### src/rtl/sap_controller_sequencer_if.sv
// SAP-1 controller-sequencer bus: IR opcode in; T-state ring, 12-bit control word and halt out.
interface sap_controller_sequencer_if;
    localparam int unsigned OP_W = 4;
    localparam int unsigned T_W  = 6;

    logic [OP_W-1:0] opcode;
    logic [T_W-1:0]  t_state;
    logic            cp;
    logic            ep;
    logic            lm_bar;
    logic            ce_bar;
    logic            li_bar;
    logic            ei_bar;
    logic            la_bar;
    logic            ea;
    logic            su;
    logic            eu;
    logic            lb_bar;
    logic            lo_bar;
    logic            hlt;

    // Sequencer side
    modport master (
        input  opcode,
        output t_state, cp, ep, lm_bar, ce_bar, li_bar, ei_bar,
               la_bar, ea, su, eu, lb_bar, lo_bar, hlt
    );

    // Datapath side
    modport slave (
        output opcode,
        input  t_state, cp, ep, lm_bar, ce_bar, li_bar, ei_bar,
               la_bar, ea, su, eu, lb_bar, lo_bar, hlt
    );
endinterface

### src/rtl/sap_controller_sequencer.sv
// SAP-1 controller-sequencer: one-hot T1..T6 ring decoded with the IR opcode into the control word.
// Define SAP_SEQ_SKIP_NOP_EN to end each instruction right after its last non-empty T-state.
module sap_controller_sequencer (
    input  logic                        clk,
    input  logic                        clr,
    sap_controller_sequencer_if.master  bus
);
    localparam int unsigned OP_W = 4;
    localparam int unsigned T_W  = 6;

    localparam logic [OP_W-1:0] OP_LDA = 4'b0000;
    localparam logic [OP_W-1:0] OP_ADD = 4'b0001;
    localparam logic [OP_W-1:0] OP_SUB = 4'b0010;
    localparam logic [OP_W-1:0] OP_OUT = 4'b1110;
    localparam logic [OP_W-1:0] OP_HLT = 4'b1111;

    localparam logic [T_W-1:0] T1 = 6'b000001;
    localparam logic [T_W-1:0] T2 = 6'b000010;
    localparam logic [T_W-1:0] T3 = 6'b000100;
    localparam logic [T_W-1:0] T4 = 6'b001000;
    localparam logic [T_W-1:0] T5 = 6'b010000;
    localparam logic [T_W-1:0] T6 = 6'b100000;

    logic [T_W-1:0] t_state_q;
    logic [T_W-1:0] t_state_d;
    logic           halted_q;
    logic           halted_d;

    logic op_lda;
    logic op_add;
    logic op_sub;
    logic op_out;
    logic op_hlt;
`ifdef SAP_SEQ_SKIP_NOP_EN
    logic op_nop;
`endif

    logic cp_c;
    logic ep_c;
    logic lm_bar_c;
    logic ce_bar_c;
    logic li_bar_c;
    logic ei_bar_c;
    logic la_bar_c;
    logic ea_c;
    logic su_c;
    logic eu_c;
    logic lb_bar_c;
    logic lo_bar_c;
    logic hlt_c;

    // Opcode decode
    always_comb begin
        op_lda = (bus.opcode == OP_LDA);
        op_add = (bus.opcode == OP_ADD);
        op_sub = (bus.opcode == OP_SUB);
        op_out = (bus.opcode == OP_OUT);
        op_hlt = (bus.opcode == OP_HLT);
`ifdef SAP_SEQ_SKIP_NOP_EN
        op_nop = !(op_lda || op_add || op_sub || op_out || op_hlt);
`endif
    end

    // State register: ring position and halt latch
    always_ff @(posedge clk) begin
        if (!clr) begin
            t_state_q <= T1;
            halted_q  <= 1'b0;
        end else begin
            t_state_q <= t_state_d;
            halted_q  <= halted_d;
        end
    end

    // Next state: ring advance; HLT parks the ring on T5 until clr
    always_comb begin
        t_state_d = t_state_q;
        halted_d  = halted_q;
        if (!halted_q) begin
            case (t_state_q)
                T1: t_state_d = T2;
                T2: t_state_d = T3;
                T3: t_state_d = T4;
                T4: begin
                    if (op_hlt) begin
                        t_state_d = T5;
                        halted_d  = 1'b1;
                    end
`ifdef SAP_SEQ_SKIP_NOP_EN
                    else if (op_out || op_nop) begin
                        t_state_d = T1;
                    end
`endif
                    else begin
                        t_state_d = T5;
                    end
                end
                T5: begin
`ifdef SAP_SEQ_SKIP_NOP_EN
                    if (op_lda) begin
                        t_state_d = T1;
                    end else begin
                        t_state_d = T6;
                    end
`else
                    t_state_d = T6;
`endif
                end
                T6:      t_state_d = T1;
                default: t_state_d = T1;
            endcase
        end
    end

    // Control word decode; everything inactive while clr is low
    always_comb begin
        cp_c     = 1'b0;
        ep_c     = 1'b0;
        lm_bar_c = 1'b1;
        ce_bar_c = 1'b1;
        li_bar_c = 1'b1;
        ei_bar_c = 1'b1;
        la_bar_c = 1'b1;
        ea_c     = 1'b0;
        su_c     = 1'b0;
        eu_c     = 1'b0;
        lb_bar_c = 1'b1;
        lo_bar_c = 1'b1;
        hlt_c    = 1'b0;
        if (clr) begin
            if (halted_q) begin
                hlt_c = 1'b1;
            end else begin
                case (t_state_q)
                    T1: begin
                        ep_c     = 1'b1;
                        lm_bar_c = 1'b0;
                    end
                    T2: cp_c = 1'b1;
                    T3: begin
                        ce_bar_c = 1'b0;
                        li_bar_c = 1'b0;
                    end
                    T4: begin
                        if (op_lda || op_add || op_sub) begin
                            ei_bar_c = 1'b0;
                            lm_bar_c = 1'b0;
                        end else if (op_out) begin
                            ea_c     = 1'b1;
                            lo_bar_c = 1'b0;
                        end else if (op_hlt) begin
                            hlt_c = 1'b1;
                        end
                    end
                    T5: begin
                        if (op_lda) begin
                            ce_bar_c = 1'b0;
                            la_bar_c = 1'b0;
                        end else if (op_add || op_sub) begin
                            ce_bar_c = 1'b0;
                            lb_bar_c = 1'b0;
                        end
                    end
                    T6: begin
                        if (op_add || op_sub) begin
                            eu_c     = 1'b1;
                            la_bar_c = 1'b0;
                            su_c     = op_sub;
                        end
                    end
                    default: ;
                endcase
            end
        end
    end

    assign bus.t_state = t_state_q;
    assign bus.cp      = cp_c;
    assign bus.ep      = ep_c;
    assign bus.lm_bar  = lm_bar_c;
    assign bus.ce_bar  = ce_bar_c;
    assign bus.li_bar  = li_bar_c;
    assign bus.ei_bar  = ei_bar_c;
    assign bus.la_bar  = la_bar_c;
    assign bus.ea      = ea_c;
    assign bus.su      = su_c;
    assign bus.eu      = eu_c;
    assign bus.lb_bar  = lb_bar_c;
    assign bus.lo_bar  = lo_bar_c;
    assign bus.hlt     = hlt_c;

    // At most one bus driver per state
    logic [4:0] bus_drv;
    assign bus_drv = {ep_c, ~ce_bar_c, ~ei_bar_c, ea_c, eu_c};

    a_bus_excl: assert property (@(posedge clk) $onehot0(bus_drv));
    a_halt_park: assert property (@(posedge clk) disable iff (!clr) halted_q |-> (t_state_q == T5));

endmodule
### src/flat_wrapper.sv
// flat-port wrapper written by rule: the top's interface ports become plain ports
module sap_controller_sequencer_flat 
  (clk, clr, bus_opcode, bus_t_state, bus_cp, bus_ep, bus_lm_bar, bus_ce_bar, bus_li_bar, bus_ei_bar, bus_la_bar, bus_ea, bus_su, bus_eu, bus_lb_bar, bus_lo_bar, bus_hlt);
  sap_controller_sequencer_if bus_i ();
  input  logic clk;
  input  logic clr;
  input wire logic [$bits(bus_i.opcode)-1:0] bus_opcode;
  output wire logic [$bits(bus_i.t_state)-1:0] bus_t_state;
  output wire logic [$bits(bus_i.cp)-1:0] bus_cp;
  output wire logic [$bits(bus_i.ep)-1:0] bus_ep;
  output wire logic [$bits(bus_i.lm_bar)-1:0] bus_lm_bar;
  output wire logic [$bits(bus_i.ce_bar)-1:0] bus_ce_bar;
  output wire logic [$bits(bus_i.li_bar)-1:0] bus_li_bar;
  output wire logic [$bits(bus_i.ei_bar)-1:0] bus_ei_bar;
  output wire logic [$bits(bus_i.la_bar)-1:0] bus_la_bar;
  output wire logic [$bits(bus_i.ea)-1:0] bus_ea;
  output wire logic [$bits(bus_i.su)-1:0] bus_su;
  output wire logic [$bits(bus_i.eu)-1:0] bus_eu;
  output wire logic [$bits(bus_i.lb_bar)-1:0] bus_lb_bar;
  output wire logic [$bits(bus_i.lo_bar)-1:0] bus_lo_bar;
  output wire logic [$bits(bus_i.hlt)-1:0] bus_hlt;
  assign bus_i.opcode = bus_opcode;
  assign bus_t_state = bus_i.t_state;
  assign bus_cp = bus_i.cp;
  assign bus_ep = bus_i.ep;
  assign bus_lm_bar = bus_i.lm_bar;
  assign bus_ce_bar = bus_i.ce_bar;
  assign bus_li_bar = bus_i.li_bar;
  assign bus_ei_bar = bus_i.ei_bar;
  assign bus_la_bar = bus_i.la_bar;
  assign bus_ea = bus_i.ea;
  assign bus_su = bus_i.su;
  assign bus_eu = bus_i.eu;
  assign bus_lb_bar = bus_i.lb_bar;
  assign bus_lo_bar = bus_i.lo_bar;
  assign bus_hlt = bus_i.hlt;
  sap_controller_sequencer u_core (.clk(clk), .clr(clr), .bus(bus_i));
endmodule
### config.mk
export PLATFORM = asap7
export DESIGN_NAME = sap_controller_sequencer_flat
export DESIGN_NICKNAME = d
export VERILOG_FILES = /design/src/rtl/sap_controller_sequencer_if.sv /design/src/rtl/sap_controller_sequencer.sv /design/src/flat_wrapper.sv
export SDC_FILE = /design/constraint.sdc
export NUM_CORES = 1
export LEC_CHECK = 0
export BUFFER_PORTS_ARGS = -buffer_cell BUFx2_ASAP7_75t_R
export CORE_AREA = 1.5 1.5 5.6 5.8
export CORNER = TC
export CTS_CLUSTER_DIAMETER = 30
export DETAILED_ROUTE_END_ITERATION = 8
export DIE_AREA = 0 0 7.1 7.3
export GPL_ROUTABILITY_DRIVEN = 1
export PLACE_DENSITY = 0.92
export SYNTH_ARGS = -nofsm -noshare
export SYNTH_HDL_FRONTEND = slang
export SYNTH_SLANG_ARGS = --single-unit
### constraint.sdc
# times in ps, capacitances in fF
create_clock -name clk -period 570 [get_ports clk]
set_input_delay 114 -clock clk [delete_from_list [all_inputs] [get_ports clk]]
set_output_delay 114 -clock clk [all_outputs]
set_load 5 [all_outputs]
Word-level counts from Yosys, hierarchy flattened

Cells that the tools add are included.

Bits of input ports: 6
Output and inout bits: 19
Flip-flop bits (word level): 7

Reductions and logical operators: 4
Muxes and demuxes: 56
Equal/unequal tests: 10

Operators with widths:

| kind                                                | count |
|---|---|
| two-way mux 1 bit                                   | 52 |
| one-hot mux 6 bit (5 select lines)                  | 1 |
| equality test 4 bit, second input constant          | 2 |
| equality test 6 x 1 -> 1 bit, second input constant | 1 |
| equality test 6 x 2 -> 1 bit, second input constant | 1 |
| equality test 6 x 3 -> 1 bit, second input constant | 1 |
| equality test 6 x 4 -> 1 bit, second input constant | 1 |
| equality test 6 x 5 -> 1 bit, second input constant | 1 |
| equality test 6 bit, second input constant          | 1 |
| one-hot mux 1 bit (2 select lines)                  | 3 |
| equality test 4 x 1 -> 1 bit, second input constant | 1 |
| equality test 4 x 2 -> 1 bit, second input constant | 1 |
| logical NOT 4 bit                                   | 1 |
| logical OR 1 bit                                    | 3 |

Longest topological paths before layout

Gate-level depths: netlist (run 1).

Word-level depth: 7
Depth in mapped cells: 5
Mapped depth without buffers: 4

Worst setup path before layout (run 1)

OpenSTA, ideal clock, no wires.

Kind: input-to-output
Start: input port clr
End: output port bus_eu
Data arrival time: 254.6 ps
Buffers on the path: 1
Stages on the path: 5
Slack: 201.4 ps
Path through: BUFx2 > AND2x2 > AND2x2 > OA21x2 > AND2x2

Cells in the longest elaborated chain, start to end: 1

Ends and longest elaborated chain:

| what              | line                            | source |
|---|---|---|
| start, declared   | flat_wrapper.sv:6               | `input logic clr;` |
| two-way mux 1 bit | sap_controller_sequencer.sv:130 | `if (clr) begin` |
| end, declared     | flat_wrapper.sv:18              | `output wire logic [$bits(bus_i.eu)-1:0] bus_eu;` |

Every way passes these cells.

Worst setup path after layout (run 1)

Start: register u_core.t_state_q[4] (netlist: u_core.bus.t_state[4])
End: output port bus_hlt

Cells in the longest elaborated chain, start to end: 4

Ends and longest elaborated chain:

| what                         | line                            | source |
|---|---|---|
| start, declared              | sap_controller_sequencer.sv:24  | `logic [T_W-1:0] t_state_q;` |
| start signal, assigned       | sap_controller_sequencer.sv:70  | `t_state_q <= t_state_d;` |
| equality test 6 x 4 -> 1 bit | sap_controller_sequencer.sv:134 | `case (t_state_q)` |
| two-way mux 1 bit            | sap_controller_sequencer.sv:134 |  |
| two-way mux 1 bit            | sap_controller_sequencer.sv:131 | `if (halted_q) begin` |
| two-way mux 1 bit            | sap_controller_sequencer.sv:130 |  |
| end, declared                | flat_wrapper.sv:21              | `output wire logic [$bits(bus_i.hlt)-1:0] bus_hlt;` |

Every way passes these cells.

==> flow_summary.yaml, run 1 <==
outcome:
  status: "finished, final reports clean"
yosys:
  syn_area_um2: 8.209
  yosysMostFrequentCell: "AND2x2"
  syn_area_per_cell_um2: 0.1156
  ys.flop_type: "DFFHQNx1"
  synth.distinct_cells: 23
  synth-async-reset-ratio_pct: 0
  synthesis.instances: 71
  yosysWarnings: 1
  ys_top_cells_by_count: "AND2x2 (10), INVx1 (9), NAND2x1 (8), DFFHQNx1 (7), OA211x2 (5)"
  synth_top_area_share_pct: 24.87
  synth_top_cell_by_area: "DFFHQNx1"
  synth_seq_cells: 7
  yosysSeqAreaShare_pct: 24.87
  synth_area_leaders: "DFFHQNx1 (25%), AND2x2 (11%), NAND2x1 (8.5%)"
  synthesis.nets: 77
layout:
  n_antenna_cell: 0
  syn_to_final_growth_pct: 33.74
  nets: 104
  fin_util_pct: 66.93
  drive_gt1_share_pct: 57.73
timing:
  fin_ws_ps: 168.4
  whs_ps: 73.97
  finalSetupViolations: 0
  fin_skew_ps: 2.010
  rsz0062_at_grt: "no"
  final.min_clock_period_ps: 401.6
  final_max_slew_viol_count: 0
  setup_tns_ps: 0
  tightest_slew_ps: 94.19
  fmax_ghz: 2.490
  hold_viol_final: 0
  slew_headroom_pct: 70.56
  period_share_pct: 70.46
detailed_routing:
  wl_m3_um: 89
  drc: 0
  dr.first_iter.drc_count: 50
  drt-wirelength-per-cell_um: 1.480
  dr.pass1.iters: 3
  vias: 736
  drtAntennaViolNets: 0
  drt-m2-wl_um: 70
  routed_via_density: 5.795
  routed-wl-m4_um: 18
  routed_wirelength_um: 188
floorplan:
  dieWidth_um: 7.100
  core-area_um2: 16.40
  rows: 15
  start_util_pct: 50.05
  num_io_pins: 25
  fp.dieH_um: 7.300
  die_area_um2: 51.83
clock_network:
  postCtsSetupBuffers: 0
  cts-resized-gates: 0
  holdBufCountCts: 0
  insertion_delay_ps: 37
  cts_max_path_buffers: 2
  cts_tree: "done"
  cts_buffers: 3
  cts_sinks: 7
  cts_root_buf: "BUFx2"
  htreeDepth: 1
  path_clk_slew_ps: 16
placed_design:
  gp_congestion: 0.4650
  post-place-ws_ps: 176.7
  io_buffers: 24
  hpwl_um: 156.4
global_routing:
  grt_pass1_vias: 693
  grtUsageTotal_pct: 4.718
  grt_max_degree: 14
  grt_pass1_wl_um: 314
  gr-total-overflow: 0
min_path:
  hold_start: "u_core.halted_q"
  whs_path_depth: 2
  holdCritPathClass: "flop to flop"
  holdPathEnd: "u_core.bus.t_state[0]"
setup_path:
  rr_worst_depth: 4
  arrival_ps: 288
  path_class: "flop to primary output"
  path_cells: "AND4x1 > AND3x2 > AND4x1 > AO32x2 > BUFx2"
  slowest_delay_ps: 72
  critPathCaptureType: "primary output"
  reg2reg_from: "u_core.bus.t_state[4]"
  timing.rr.end: "u_core.halted_q"
  worst-r2r-setup-slack_ps: 337
  worst_ep_required_time_ps: 456
  cp_max_fo: 6
  start_kind: "flop"
  slowest_stage: "DFFHQNx1"
  path_common_cell: "AND4x1"
pwr:
  power.density_nw_per_um2: 4078
  p_total_mw: 0.04477
  leakagePower_nw: 10.42
  power.internal_mw: 0.02965
  p_seq_share_pct: 38.6
  p_sw_share_pct: 33.75
  share_comb_of_total_power_pct: 33.5
  peakVddDrop_mv: 1.087
  p_sw_mw: 0.01511
  pwr-share-clk_pct: 27.9
flow_run:
  drv_cap: 0
## registers in the layout, summed over array words and instances (netlist names)
name / flops
u_core.halted_q: 1
u_core.bus.t_state: 6
## per-stage QoR
step / std cells / cell area, um2
global placement: 123 / 10.69
global route: 127 / 10.98
finish: 127 / 10.98
floorplan: 71 / 8.209
CTS: 127 / 10.98
detailed placement: 123 / 10.69
## worst max-delay path: cells and delay by family (launching register included)
kind	cells	cell delay, ps
buffers and inverters	1	28
AND/OR/NAND/NOR	3	120
flip-flops	1	72
AO/OA/AOI/OAI	1	29
## layout make-up
class | instances | area (um2)
fillers | 91 | 5.424
multi-input cells | 51 | 5.511
inverters | 11 | 0.5103
repair buffers | 24 | 1.750
flip-flops and latches | 7 | 2.041
clock buffers | 4 | 0.2916
well taps | 30 | 0.8748
## kinds of logic (layout without fill, tap and decap cells)
family	Yosys count	in the layout	synth area share, %
and+or+nand+nor	36	36	45.65
xor gates and xnor gates	1	1	1.954
buffers and inverters	13	39	7.993
DFF	7	7	24.87
AOI/OAI and AO/OA	14	14	19.54
## power groups by stage
stage | Combinational, mW | Clock [mW] | Sequential (mW)
2_1_floorplan | 0.0117 | 0 | 0.0176
3_3_place_gp | 0.0149 | 0 | 0.0177
3_5_place_dp | 0.0151 | 0 | 0.0177
4_1_cts | 0.0151 | 0.0124 | 0.0173
5_1_grt | 0.0157 | 0.0132 | 0.0173
6_report | 0.0150 | 0.0125 | 0.0173
## cells in the final DEF, fill, tap and decap left out, drive strengths merged
cell type / Yosys / layout
AO21: 1 / 1
BUF: 2 / 28
NAND2: 9 / 9
INV: 11 / 11
AO32: 2 / 2
AO22: 1 / 1
OR5: 1 / 1
NAND3: 2 / 2
DFFHQN: 7 / 7
AND3: 5 / 5
XOR2: 1 / 1
OA21: 3 / 3
OAI21: 2 / 2
NOR2: 2 / 2
AND4: 4 / 4
OA211: 5 / 5
AND2: 10 / 10
AND5: 3 / 3
## how the worst max path moves through the flow
stage,from,end,slack [ps]
finish,u_core.bus.t_state[4],bus_hlt,168
detailed placement,clr,bus_eu,177
floorplan,clr,bus_eu,201
global placement,clr,bus_eu,179
CTS,u_core.bus.t_state[4],bus_hlt,169
global route,u_core.bus.t_state[4],bus_hlt,160
## layer usage
metal | global-route usage, % | share of wire, % | vias to the layer above
M7 | 0 | 0 | -
M6 | 0 | 0 | 0
M5 | 2.120 | 5.3 | 0
M4 | 2.271 | 9.6 | 18
M3 | 8.953 | 47 | 54
M2 | 9.725 | 37 | 362
M1 | - | - | 302
Note: power is estimated with default switching activity, not from simulation.
==> inputs of run 2 (changes only) <==
Settings changed: ABC_AREA from default to 1, CORE_AREA 1.5 1.5 5.6 5.8 to default, CORE_MARGIN from default to 1.5, CORE_UTILIZATION from default to 45, DIE_AREA 0 0 7.1 7.3 to default, PLACE_DENSITY 0.92 to 0.87.
Clock period 570 ps to 345 ps, I/O delays scaled along.
==> flow_summary.yaml, run 2 <==
outcome:
  status: "finished, final reports clean"
yosys:
  yosysSeqAreaShare_pct: 21.18
  synthesis.nets: 87
  syn_area_per_cell_um2: 0.1190
  synth_area_leaders: "DFFHQNx1 (21%), NAND2x2 (14%), NOR2x1 (11%)"
  synth_top_area_share_pct: 21.18
  synthesis.instances: 81
  synth_top_cell_by_area: "DFFHQNx1"
  synth_seq_cells: 7
  synth-async-reset-ratio_pct: 0
  yosysMostFrequentCell: "NOR2x1"
  ys.flop_type: "DFFHQNx1"
  synth.distinct_cells: 20
  syn_area_um2: 9.637
  ys_top_cells_by_count: "NOR2x1 (12), NAND2x1 (11), NAND2x2 (9), DFFHQNx1 (7), NOR2x2 (7)"
  yosysWarnings: 1
detailed_routing:
  drc: 0
  wl_m3_um: 90
  dr.first_iter.drc_count: 9
  drtAntennaViolNets: 0
  routed_via_density: 5.236
  routed_wirelength_um: 183
  dr.pass1.iters: 2
  routed-wl-m4_um: 14
  drt-wirelength-per-cell_um: 1.307
  vias: 733
  drt-m2-wl_um: 65
clock_network:
  htreeDepth: 1
  path_clk_slew_ps: 17
  cts_sinks: 7
  cts_root_buf: "BUFx2"
  holdBufCountCts: 0
  insertion_delay_ps: 37
  cts_max_path_buffers: 2
  cts_tree: "done"
  cts_buffers: 3
  cts-resized-gates: 0
  postCtsSetupBuffers: 0
global_routing:
  m2_usage_pct: 7.006
  grt_max_degree: 11
  busiest_layer: "M3"
  grt_pass1_wl_um: 306
  use_m4_pct: 2.047
  grt_pass1_vias: 729
  gr-total-overflow: 0
  m3_usage_pct: 8.593
  grtUsageTotal_pct: 4.009
setup_path:
  timing.rr.end: "u_core.bus.t_state[0]"
  cp_max_fo: 5
  critPathCaptureType: "primary output"
  path_class: "flop to primary output"
  rr_worst_depth: 5
  reg2reg_from: "u_core.bus.t_state[2]"
  arrival_ps: 262
  worst_ep_required_time_ps: 276
  worst-r2r-setup-slack_ps: 144
  start_kind: "flop"
floorplan:
  dieWidth_um: 7.627
  start_util_pct: 48.60
  fp.dieH_um: 7.627
  die_area_um2: 58.17
  rows: 16
  core-area_um2: 19.83
  num_io_pins: 25
layout:
  syn_to_final_growth_pct: 29.35
  stdcell_count: 140
  n_fill_cell: 128
  nets: 115
  design_area_um2: 12.47
  drive_gt1_share_pct: 51.85
  n_antenna_cell: 0
  final_common_cell: "BUFx2"
  mostFrequentLayoutCells: "BUFx2 (28), NOR2x1 (12), NAND2x1 (11)"
  largest_reg_flops: 6
pwr:
  power.density_nw_per_um2: 6379
  leakagePower_nw: 11.57
  peakVddDrop_mv: 2.221
  p_total_mw: 0.07952
timing:
  setup_tns_ps: 0
  finalSetupViolations: 0
  fmax_ghz: 3.023
  tightest_slew_ps: 88.84
  fin_ws_ps: 14.24
  rsz0062_at_grt: "no"
  final.min_clock_period_ps: 330.8
  final_max_slew_viol_count: 0
  hold_viol_final: 0
  period_share_pct: 95.87
  slew_headroom_pct: 72.24
  fin_skew_ps: 2.033
placed_design:
  placed_area_um2: 12.17
  io_buffers: 24
  dp.cells: 136
  hpwl_um: 167.9
  post-place-ws_ps: 45.95
  gp_congestion: 0.5111
min_path:
  holdCritPathClass: "input pin to flop"
  holdPathEnd: "u_core.bus.t_state[0]"
  hold_start: "clr"
  whs_path_depth: 3
flow_run:
  drv_cap: 0
[run 2: cell types whose count changed in the layout (fill, tap and decap cells not counted), moves of 4 or more]
cell     before  now
AND2x2       10    1
INVx1         9    5
INVx2         2    6
NAND2x2       1    9
NOR2x1        2   12
NOR2x2        0    7
OA211x2       5    0
OAI21x1       2    6
[run 2: power breakdown]
group	leakage [nW]	internal, mW	switching, mW	total, mW
Clock	0.273	0.0117	0.00954	0.0212
Combinational	9.75	0.00993	0.0193	0.0292
Sequential	1.55	0.0263	0.00275	0.0291
Total	11.6	0.0479	0.0316	0.0795
[run 2: worst max path at each step]
stage	from	endpoint	slack (ps)	cells past startpoint
after floorplan	u_core.bus.t_state[1]	bus_lm_bar	69	5
after global placement	clr	bus_su	49	7
after detailed placement	clr	bus_su	46	7
after CTS	u_core.bus.t_state[2]	bus_la_bar	14	7
after global routing	u_core.bus.t_state[2]	bus_la_bar	7	7
final	u_core.bus.t_state[2]	bus_la_bar	14	7
[run 2: layout make-up]
cell class                 instances  area (um2)  share of cell area, %
multi-input combinational         61       6.809                  54.62
sequential                         7       2.041                  16.37
timing repair buffer              24       1.750                  14.04
tap                               32      0.9331                  7.485
inverter                          12      0.6415                  5.146
clock buffer                       4      0.2916                  2.339
[run 2: logic make-up after synthesis]
| logic type | after synthesis | synth area share [%] |
|---|---|---|
| AO/OA/AOI/OAI | 14 | 17.40 |
| buffers and inverters | 13 | 8.169 |
| flip-flops | 7 | 21.18 |
| AND/OR/NAND/NOR | 47 | 53.25 |
[run 2: layer usage]
metal	up-vias	share of wire, %
M7	-	0
M6	0	0
M5	0	6.6
M4	17	7.7
M3	38	49
M2	374	36
M1	304	-
[run 2: critical path, cell delays in order (launching register included)]
cell and delay [ps]:
DFFHQNx1 75, NAND2x2 32, NOR2x2 22, NAND2x2 23, INVx2 14, NAND2x1 15, OAI21x1 12, BUFx2 28
[run 2: metrics by stage]
| step | hold WS, ps | utilization, % |
|---|---|---|
| after detailed placement | 66.92 | 61.40 |
| after global placement | 66.65 | 61.40 |
| after floorplan | 64.27 | - |
| after CTS | 64.29 | 62.87 |
| final | 64.03 | 62.87 |
| after global routing | 63.59 | 62.87 |
